**config.mk**
```make
export PLATFORM = ihp-sg13g2
export DESIGN_NAME = shift_proc_unit
export DESIGN_NICKNAME = d
export VERILOG_FILES = /design/src/rtl/shift_proc_pkg.sv /design/src/rtl/shift_step.sv /design/src/rtl/shift_proc_unit.sv
export SDC_FILE = /design/constraint.sdc
export NUM_CORES = 1
export LEC_CHECK = 0
export BUFFER_PORTS_ARGS = -buffer_cell sg13g2_buf_2
export CAP_MARGIN = 10
export CORE_ASPECT_RATIO = 1.2
export CORE_UTILIZATION = 47
export CTS_BUF_LIST = sg13g2_buf_8 sg13g2_buf_16
export DETAILED_ROUTE_END_ITERATION = 7
export GPL_ROUTABILITY_DRIVEN = 0
export PLACE_DENSITY = 0.72
export SLEW_MARGIN = 20
export SYNTH_ARGS = -nofsm -noshare
export SYNTH_HDL_FRONTEND = slang
export SYNTH_SLANG_ARGS = --single-unit
```
**constraint.sdc**
```tcl
create_clock -name clk -period 1.2 [get_ports clk]
set_input_delay 0 -clock clk [delete_from_list [all_inputs] [get_ports clk]]
set_output_delay 0 -clock clk [all_outputs]
set_load 0.01 [all_outputs]
```
**src/rtl/shift_proc_pkg.sv**
```systemverilog
// Shared definitions for the shift processing unit.
// Holds the operation encoding, the control FSM state type and a helper that
// tells whether an operation consumes the shift amount.
package shift_proc_pkg;

    typedef enum logic [2:0] {
        OpPass  = 3'b000,
        OpCompl = 3'b001,
        OpLsr   = 3'b010,
        OpLsl   = 3'b011,
        OpRor   = 3'b100,
        OpRol   = 3'b101,
        OpAsr   = 3'b110,
        OpRsvd  = 3'b111
    } op_e;

    typedef enum logic [1:0] {
        StIdle = 2'b00,
        StRun  = 2'b01,
        StDone = 2'b10
    } state_e;

    // Pass, complement and the reserved code finish without stepping.
    function automatic logic is_shift_op(input op_e op);
        return !(op inside {OpPass, OpCompl, OpRsvd});
    endfunction

endpackage

```
**src/rtl/shift_step.sv**
```systemverilog
// One-position move of the accumulator according to the captured operation.
// The MSB is the leftmost bit, so "left" moves data toward the MSB.
// Ports:
//   op    - operation code (shift_proc_pkg::op_e encoding)
//   din   - current accumulator value
//   dout  - accumulator value after a single step
module shift_step
    import shift_proc_pkg::*;
#(
    parameter int unsigned WIDTH = 8
) (
    input  logic [2:0]       op,
    input  logic [WIDTH-1:0] din,
    output logic [WIDTH-1:0] dout
);

    always_comb begin
        dout = din;
        case (op_e'(op))
            OpLsr:   dout = {1'b0, din[WIDTH-1:1]};
            OpLsl:   dout = {din[WIDTH-2:0], 1'b0};
            OpRor:   dout = {din[0], din[WIDTH-1:1]};
            OpRol:   dout = {din[WIDTH-2:0], din[WIDTH-1]};
            OpAsr:   dout = {din[WIDTH-1], din[WIDTH-1:1]};
            default: dout = din;
        endcase
    end

endmodule

```
**src/rtl/shift_proc_unit.sv**
```systemverilog
// Small register file plus a bit-serial shift/rotate engine.
// A start in IDLE copies reg[rd_sel] into an accumulator, steps it one bit per
// cycle for sh cycles, then writes it to reg[dst_sel] and to result.
// Ports:
//   clk, reset       - clock, synchronous active-low reset
//   load, fb, in     - register write request, source select, external data
//   wr_sel           - register written by load
//   rd_sel           - read port / operation source register
//   dst_sel, op, sh  - writeback register, operation, shift amount (at start)
//   start            - begin an operation (ignored while busy)
//   busy, done       - operation in progress, one-cycle completion pulse
//   result, rd_data  - last completed result, combinational read of reg[rd_sel]
module shift_proc_unit
    import shift_proc_pkg::*;
#(
    parameter int unsigned WIDTH = 8,
    parameter int unsigned NREG  = 4,
    localparam int unsigned SHW  = $clog2(WIDTH),
    localparam int unsigned RSW  = $clog2(NREG)
) (
    input  logic             clk,
    input  logic             reset,
    input  logic             load,
    input  logic             fb,
    input  logic [WIDTH-1:0] in,
    input  logic [RSW-1:0]   wr_sel,
    input  logic [RSW-1:0]   rd_sel,
    input  logic [RSW-1:0]   dst_sel,
    input  logic [2:0]       op,
    input  logic [SHW-1:0]   sh,
    input  logic             start,
    output logic             busy,
    output logic             done,
    output logic [WIDTH-1:0] result,
    output logic [WIDTH-1:0] rd_data
);

    localparam logic [SHW-1:0] CntOne = {{(SHW-1){1'b0}}, 1'b1};

    state_e           state_q, state_d;
    logic [WIDTH-1:0] acc_q, acc_d;
    logic [SHW-1:0]   cnt_q, cnt_d;
    logic [2:0]       op_q, op_d;
    logic [RSW-1:0]   dst_q, dst_d;
    logic [WIDTH-1:0] result_q, result_d;
    logic [WIDTH-1:0] regs_q [NREG];
    logic [WIDTH-1:0] step_out;
    logic             ld_en;
    logic             wb_en;

    shift_step #(
        .WIDTH (WIDTH)
    ) u_shift_step (
        .op   (op_q),
        .din  (acc_q),
        .dout (step_out)
    );

    always_comb begin
        state_d  = state_q;
        acc_d    = acc_q;
        cnt_d    = cnt_q;
        op_d     = op_q;
        dst_d    = dst_q;
        result_d = result_q;
        ld_en    = 1'b0;
        wb_en    = 1'b0;
        unique case (state_q)
            StIdle: begin
                ld_en = load;
                if (start) begin
                    // Source is read from the pre-load register state.
                    acc_d   = (op_e'(op) == OpCompl) ? ~regs_q[rd_sel] : regs_q[rd_sel];
                    op_d    = op;
                    dst_d   = dst_sel;
                    cnt_d   = is_shift_op(op_e'(op)) ? sh : '0;
                    state_d = StRun;
                end
            end
            StRun: begin
                if (cnt_q != '0) begin
                    acc_d = step_out;
                    cnt_d = cnt_q - CntOne;
                end else begin
                    result_d = acc_q;
                    wb_en    = 1'b1;
                    state_d  = StDone;
                end
            end
            StDone: state_d = StIdle;
            default: state_d = StIdle;
        endcase
    end

    always_ff @(posedge clk) begin
        if (!reset) begin
            state_q  <= StIdle;
            acc_q    <= '0;
            cnt_q    <= '0;
            op_q     <= '0;
            dst_q    <= '0;
            result_q <= '0;
        end else begin
            state_q  <= state_d;
            acc_q    <= acc_d;
            cnt_q    <= cnt_d;
            op_q     <= op_d;
            dst_q    <= dst_d;
            result_q <= result_d;
        end
    end

    // Load and writeback are never active together: load only in IDLE,
    // writeback only in RUN.
    always_ff @(posedge clk) begin
        if (!reset) begin
            for (int i = 0; i < NREG; i++) begin
                regs_q[i] <= '0;
            end
        end else begin
            if (ld_en) begin
                regs_q[wr_sel] <= fb ? result_q : in;
            end
            if (wb_en) begin
                regs_q[dst_q] <= acc_q;
            end
        end
    end

    assign busy    = (state_q != StIdle);
    assign done    = (state_q == StDone);
    assign result  = result_q;
    assign rd_data = regs_q[rd_sel];

endmodule

```
* Word-level counts from Yosys, hierarchy flattened
Memories as Yosys holds them, arrays and structs flattened.
Cells that the tools add are included.
** Word-level totals
- Bits in registers :: 26
- RAM bits :: 32
- Word-level logic and storage cells :: 69
- Memories :: 1
** Cells by class
- $add $sub $neg :: 1
- Eq/ne operators :: 15
- Multiplexer cells :: 29
- Bitwise operators :: 2
- Reductions and logical operators :: 14
** Memories
- regs_q :: words 4, bits a word 8, read ports 1, clocked after Yosys merged registers in 0, wr ports 4, line shift_proc_unit.sv:46 : logic [WIDTH-1:0] regs_q [NREG];
** Operators with widths (count)
- $mux W8 :: 6
- $pmux W8 S5 :: 1
- $pmux W8 S2 :: 1
- $reduce_or A8 Y1 :: 2
- $eq A3 B3 Y1 const B :: 4
- $mux W1 :: 12
- $mux W3 :: 3
- $mux W2 :: 4
- $ne A2 B2 Y1 const B :: 4
- $not A8 Y8 :: 1
- $eq A3 B2 Y1 const B :: 2
- $ne A6 B1 Y1 const B :: 1
- $pmux W3 S2 :: 1
- $reduce_and A2 Y1 :: 3
- $reduce_bool A3 Y1 :: 2
- $ne A5 B1 Y1 const B :: 1
- $reduce_and A5 Y1 :: 1
- $pmux W2 S2 :: 1
- $reduce_and A4 Y1 :: 1
- $reduce_bool A2 Y1 :: 2
- $eq A3 B1 Y1 const B :: 1
- $logic_not A3 Y1 :: 1
- $reduce_and A3 Y1 :: 1
- $sub A3 B1 Y3 const B :: 1
- other kinds (4) :: 4

* Logic depth before layout (Yosys ltp)
Gate-level depths: netlist of the first run.
- Depth after elaboration :: 8
- Depth in mapped cells :: 9
- Gate-level depth less buffers :: 6

* Hierarchy
From an unflattened synthesis of the first run, not the netlist that was laid out.
** Second synthesis, totals
- Cell total of the unflattened synthesis :: 348
- Area, all modules :: 6160.8 um2
** By module, submodules not included
- shift_proc_unit :: instances 1, cells an instance 285, area an instance 5478.6 um2, sequential area each 2841.4 um2
- shift_step :: instances 1, cells an instance 63, area an instance 682.2 um2, sequential area each 0.0 um2

* Least setup slack after synthesis of the first run
No wires, ideal clock.
- Path type :: flip-flop to flip-flop
- Start :: reg state_q[1]
- End :: mem regs_q[3][0]
- Library setup time :: 0.122 ns
- Arrival :: 1.063 ns
- Data required time :: 1.078 ns
- Path slack :: 0.014 ns
- Stages on the path, launching flop included :: 8
- Cells stage by stage :: dfrbpq_1 or2_1 or2_1 buf_4 buf_8 a221oi_1 buf_4 mux2_1
** RTL lines
- from (decl) :: line shift_proc_unit.sv:40 : state_e state_q, state_d;
- from (signal assigned) :: line shift_proc_unit.sv:97 : state_q <= StIdle;
- from (signal assigned) :: line shift_proc_unit.sv:104 : state_q <= state_d;
- to (decl) :: line shift_proc_unit.sv:46

==> results.md, run 1 <==
* Outcome: finished, violations left
* Failing checks: fanout limit
* Ant. Diodes at 0
* Clock Sinks at between 50 and 60
* Root buffer cell: buf_8
* Critical Path End Type: flip-flop
* H-tree depth at 4
* Setup TNS at 0 ns
* Cts bufs inserted at 17
* Post-layout min period at 1.16 ns
* Wl on Metal2 at between 6000 and 7000 um
* CTS tree: done
* Yosys Warn Count at 1
* Reg clk slew, reported paths at approximately 0.030 ns
* Largest net degree at the start of global routing at 17
* Detailed Place HPWL at slightly above 8000 um
* Io pins at 43
* Fin crit share at between 90% and 100%
* Worst ir drop on vdd at between 6000 and 7000 uV
* Post-Route WL at between 10000 and 15000 um
* P_int at 5.11 mW
* Maximum fanout along the worst path at 6
* Nets at ~500
* Static Leak at 338 nW
* Worst-skew pair later-pin latency at 0.29 ns
* Global-route wire length before repair at between 15000 and 20000 um
* Critical path type: reg -> reg
* Non-Filler Instances at between 400 and 500
* Worst-case reg-to-reg path depth at 9
* Flop pwr share at 45.1%
* Dpl cells at roughly 450
* R2R Path End: regs_q[2][5]
* FF-to-FF setup slack at about 0.042 ns
* DP Worst Slack at ~0.0057 ns
* Unrepaired setup endpoints after global routing: yes
* Max Cap Viol at 0
* DIE HEIGHT at approximately 160 um
* Pwr Total at around 6.2 mW
* Post-synthesis sequential area ratio at slightly below 50%
* Clock Power Share at a little over two fifths
* Final Hold Viols at 0
* DRT Pass-1 Iters at 4
* Worst-Margin Slew at slightly above 0.3 ns
* Starting Density at roughly 48%
* Die W at around 140 um
* Iter 0 DRT Violations at around 180
* Post-Syn Area at just under 0.006 mm^2
* Commonest non-fill, non-tap cell in the layout: tiehi
* Switching share of power at 18.1%
* Commonest non-fill, non-tap cells in the layout: 58 x tiehi, 57 x buf_2, 55 x dfrbpq_1
* Critical Path RT at between 1 and 1.5 ns
* Final setup viols at 0
* Port bufs at 42
* NetSw at between 1 and 1.5 mW
* Worst Slack Setup Final at 0.0416 ns
* Metal3 wire len at approximately 4400 um
* Final instance area at around 0.0079 mm^2
* Number of library cell types mapped by synthesis at 33
* Critical Path End: regs_q[2][5]
* Hold_sp: sh[1]
* Tightest Hold Check Type: in -> reg
* FF-to-FF Start: cnt_q[1]
* Remaining DRCs at 0
* DR vias/cell at 5.52
* Final Skew at ~0.0057 ns
* Startpoint types: flip-flop
* CP startpoint: cnt_q[1]
* Gr ovfl total at 0
* Wire per inst at approximately 23 um
* P&R area growth vs syn at 34.7%
* Tap cells at 0
* Overall Global Routing Usage at between 7 and 8%
* Vias in the first global route at 2716
* Proportion of layout cells with a drive suffix above 1 at between 20% and 30%
* Syn Inst Count at 325
* Comb pwr share at between 10% and 20%
* Metal4 routed WL at roughly 200 um
* Die area at 0.0216 mm^2
* DP Area at slightly below 0.007 mm^2
* Row cnt at 32
* Max-fanout violation count at 1
* Slew Limit Fails at 0
* Arrival time worst endpoint at 1.33 ns
* Max Root-Sink Buffers at 2
* Mean post-synth cell area at roughly 18 um^2
* Max Clk Rate at around 860 MHz
* Via count at around 2700
* Synthesized flop and latch total at between 50 and 60
* ANT nets after route at 0
* Slew Limit Headroom at 87.8%
* Core area at 0.0123 mm^2
* Power Density at a little under 800 mW/mm^2
* Initial antenna violation count at 0
-- stage by stage --
| step | util, % | hold slack (ns) |
|---|---|---|
| final | 64.5 | 0.0180 |
| after global routing | 64.5 | 0.0377 |
| after CTS | 63.4 | 0.00407 |
| after detailed placement | 56.0 | 0.185 |
| after global placement | 56.0 | 0.181 |
| after floorplan | - | 0.106 |
-- repair_timing --
| action | in CTS | in global routing |
|---|---|---|
| endpoints found under the hold margin | 8 | 0 |
| pin swaps | 1 | 14 |
| hold buffers | 8 | 0 |
| setup buffers | 1 | 8 |
| gates resized for setup | 0 | 20 |
| endpoints found under the setup margin | 1 | 41 |
-- power by group through the flow --
stage,Clock [mW],Sequential [mW],Combinational (mW)
floorplan,0,2.82,0.438
global placement,0,2.83,0.624
detailed placement,0,2.83,0.631
CTS,2.77,2.81,0.655
global route,2.86,2.82,0.753
finish,2.74,2.82,0.687
-- sequential cells by signal, indices dropped and copies added (netlist names) --
register and count:
dst_q 2, regs_q 32, op_q 3, state_q 2
result 8, cnt_q 3, acc_q 8
-- logic make-up after synthesis --
group,after synthesis,share of synthesized area (%)
and+or+nand+nor,116,17.5
DFF,58,48.2
AOI/OAI and AO/OA,57,9.60
muxes,52,18.7
buffers and inverters,39,5.42
xor gates and xnor gates,2,0.492
other,1,0.123
-- critical path: stages, from the launching register on --
cell and delay (ns):
dfrbpq_2 0.18, nor3_2 0.12, nand3_1 0.15, inv_2 0.08
buf_8 0.09, buf_2 0.08, nand2_2 0.05, o21ai_1 0.05
buf_2 0.13, mux2_1 0.10
-- cells in the mapped netlist, drive strengths merged --
master	n	share of area [%]
dfrbpq	58	48
and3	2	0.43
xnor2	1	0.25
inv	19	1.8
or2	9	1.4
xor2	1	0.25
nor2b	11	1.8
a21o	2	0.43
a221oi	3	0.74
nand3	12	1.8
a21oi	20	3.2
mux2	44	14
nor4	1	0.18
or3	4	0.86
and2	27	4.2
a22oi	11	2.0
nand4	5	0.92
o21ai	21	3.2
nand2b	1	0.15
buf	20	3.6
nor3	5	0.89
nor2	12	1.5
nand2	27	3.4
mux4	8	5.2
tiehi	1	0.12
-- metal layers --
metal   vias to the layer above  track usage [%]  share of wire, %
Metal4                        0                0               1.7
Metal5                        -                0                 0
Metal3                       38             10.3                39
Metal1                     1445                -                 -
Metal2                     1198             21.3                59
-- how the worst min path moves through the flow --
stage,cells after the start,endpoint
after global routing,5,cnt_q[1]
final,5,cnt_q[1]
after global placement,3,cnt_q[2]
after floorplan,2,dst_q[0]
after detailed placement,3,cnt_q[2]
after CTS,5,cnt_q[1]
-- area by class of cell --
type | instances | area, um^2
tie | 58 | 421
clock inverter | 6 | 32.7
clock buffer | 17 | 749
inverter | 19 | 105
fill | 569 | 4370
timing repair buffer | 101 | 1010
sequential | 58 | 2850
multi-input combinational | 227 | 2770
No activity file was read; power rests on OpenSTA's default activity.
==> run 2, diff against run 1 <==
==> constraint.sdc (replaced) <==
create_clock -name clk -period 1.2 [get_ports clk]
set_input_delay 0.06 -clock clk [delete_from_list [all_inputs] [get_ports clk]]
set_output_delay 0.06 -clock clk [all_outputs]
set_load 0.01 [all_outputs]
==> run 2 against run 1 <==
The run still ends with fanout limit unresolved. Count of clock-buffer cells in the layout stayed put. Power hardly changed. Non-clock buffer count is 7 lower. Flip-flop and latch count stayed put. Register-to-register slack worse by 0.02 ns. Via count is 0.45% higher. Fmax is 1.5% lower. Critical path type unchanged.
==> results.md, run 2 (synthesis gave the netlist of run 1 again) <==
* Slew Limit Headroom at around nine tenths
* DR vias/cell at around 5.6
* Post-Route WL at between 10000 and 15000 um
* Unrepaired setup endpoints after global routing: yes
* Proportion of layout cells with a drive suffix above 1 at 19.2%
* Critical path type: reg -> reg
* Metal4 routed WL at slightly below 600 um
* Wire per inst at 24.7 um
* CP max stage delay at roughly 0.18 ns
* Max reg flops at 32
* Tap cells at 0
* Worst ir drop on vdd at 6610 uV
* Flop pwr share at about 45%
* Final core utilization at 63.7%
* Slowest cell on the critical path: dfrbpq_1
* Metal3 wire len at 4540 um
* Maximum fanout along the worst path at 4
* Overall Global Routing Usage at under 10%
* Outcome: finished, violations left
* Final setup viols at 0
* Final Hold Viols at 0
* Nets at 500
* Final Skew at approximately 0.0035 ns
* Row cnt at 32
* Slew Limit Fails at 0
* NetSw at approximately 1.1 mW
* Vias in the first global route at around 2800
* Ant. Diodes at 0
* Starting Density at 47.9%
* Worst-skew pair later-pin latency at around 0.29 ns
* Failing checks: fanout limit
* Clock Sinks at 58
* Initial antenna violation count at 0
* Setup TNS at 0 ns
* Worst Slack Setup Final at 0.0245 ns
* Commonest non-fill, non-tap cell in the layout: tiehi
* H-tree depth at 4
* Io pins at 43
* CTS tree: done
* Largest net degree at the start of global routing at 17
* Static Leak at roughly 340 nW
* Switching share of power at between 15 and 20%
* Die area at approximately 0.022 mm^2
* Critical Path End Type: flip-flop
* Tightest Hold Check Type: in -> reg
* Max Root-Sink Buffers at 2
* Critical Path RT at between 1 and 1.5 ns
* Top reg by flops: regs_q
* Max Clk Rate at 851 MHz
* Via count at 2693
* Port bufs at 42
* DP Worst Slack at between 0.004 and 0.005 ns
* Max-fanout violation count at 1
* P_int at 5.10 mW
* Reg clk slew, reported paths at 0.03 ns
* Detailed Place HPWL at approximately 8500 um
* Global-route wire length before repair at between 15000 and 20000 um
* Power Density at approximately 800 mW/mm^2
* Clock Power Share at ~44%
* DRT Pass-1 Iters at 4
* Remaining DRCs at 0
* Post-layout min period at around 1.2 ns
* Comb pwr share at between 10% and 20%
* Root buffer cell: buf_8
* Cts bufs inserted at 17
* Worst-Margin Slew at roughly 0.28 ns
* Critical Path, Cell by Cell: buf_1 -> nor2b_1 -> a221oi_1 -> buf_2 -> and2_2 -> nand4_1 -> o21ai_1
* Gr ovfl total at 0
* Core area at around 0.012 mm^2
* Iter 0 DRT Violations at around 190
* Arrival time worst endpoint at 1.33 ns
* ANT nets after route at 0
* Fin crit share at between 90% and 100%
* Max Cap Viol at 0
* Commonest non-fill, non-tap cells in the layout: 58 x tiehi, 55 x dfrbpq_1, 53 x buf_2
* Wl on Metal2 at between 6000 and 7000 um
* Die W at 137 um
* DIE HEIGHT at between 150 and 200 um
* Startpoint types: flip-flop
* P&R area growth vs syn at 33.1%
-- run 2: cell count changes in the layout (fill, tap and decap cells not counted), moves of 2 or more --
| cell | delta |
|---|---|
| nand2_2 | -4 |
| buf_4 | +2 |
| buf_2 | -4 |
| nand2_1 | +4 |
| buf_1 | -2 |
| buf_8 | -2 |
-- run 2: cell type report --
type	count	area [um^2]
fillers	609	4460
clock inverters	6	32.7
repair buffers	94	929
inverters	19	105
tie cells	58	421
clock buffers	17	749
flip-flops and latches	58	2850
multi-input cells	227	2760
-- run 2: what timing repair did --
action                                  CTS  global route
endpoints found under the setup margin    8            42
hold buffers                              7             0
gates cloned                              0             0
resized for setup                         0            16
setup buffers                             2             8
pin swaps                                 2            11
hold endpoints to repair                  7             0
-- run 2: final timing paths --
check | from | end | slack, ns | depth (start not counted)
worst max-delay path | state_q[0] | acc_q[5] | 0.02 | 7
worst min-delay path | sh[1] | cnt_q[1] | 0.08 | 5
worst max register to register | state_q[0] | acc_q[5] | 0.02 | 7
worst min register to register | result[6] | result[6] | 0.32 | 2
-- run 2: metrics by stage --
step	cell area [um^2]	cells	power, mW	hold WS [ns]
finish	7850	479	6.24	0.0799
CTS	7720	471	6.24	0.0649
global route	7850	479	6.43	0.0823
floorplan	6310	382	3.25	0.166
detailed placement	6810	439	3.45	0.241
global placement	6810	439	3.44	0.240
-- run 2: layer usage --
layer,share of wire [%],vias up,GRT usage (%)
Metal2,57,1172,22.5
Metal1,-,1432,-
Metal4,4.9,0,0
Metal3,38,89,10.7
Metal5,0,-,0
-- run 2: worst max-delay path: cells and delay by family, from the launching register on --
kind / cells / cell delay, ns
buf+inv: 2 / 0.24
flops: 1 / 0.18
simple gates: 3 / 0.35
compound gates: 2 / 0.28
-- run 2: power by group through the flow --
| stage | clock network (mW) | logic [mW] | registers, mW |
|---|---|---|---|
| CTS | 2.79 | 0.646 | 2.81 |
| global route | 2.87 | 0.743 | 2.82 |
| floorplan | 0 | 0.438 | 2.82 |
| detailed placement | 0 | 0.622 | 2.83 |
| finish | 2.76 | 0.676 | 2.81 |
| global placement | 0 | 0.613 | 2.83 |
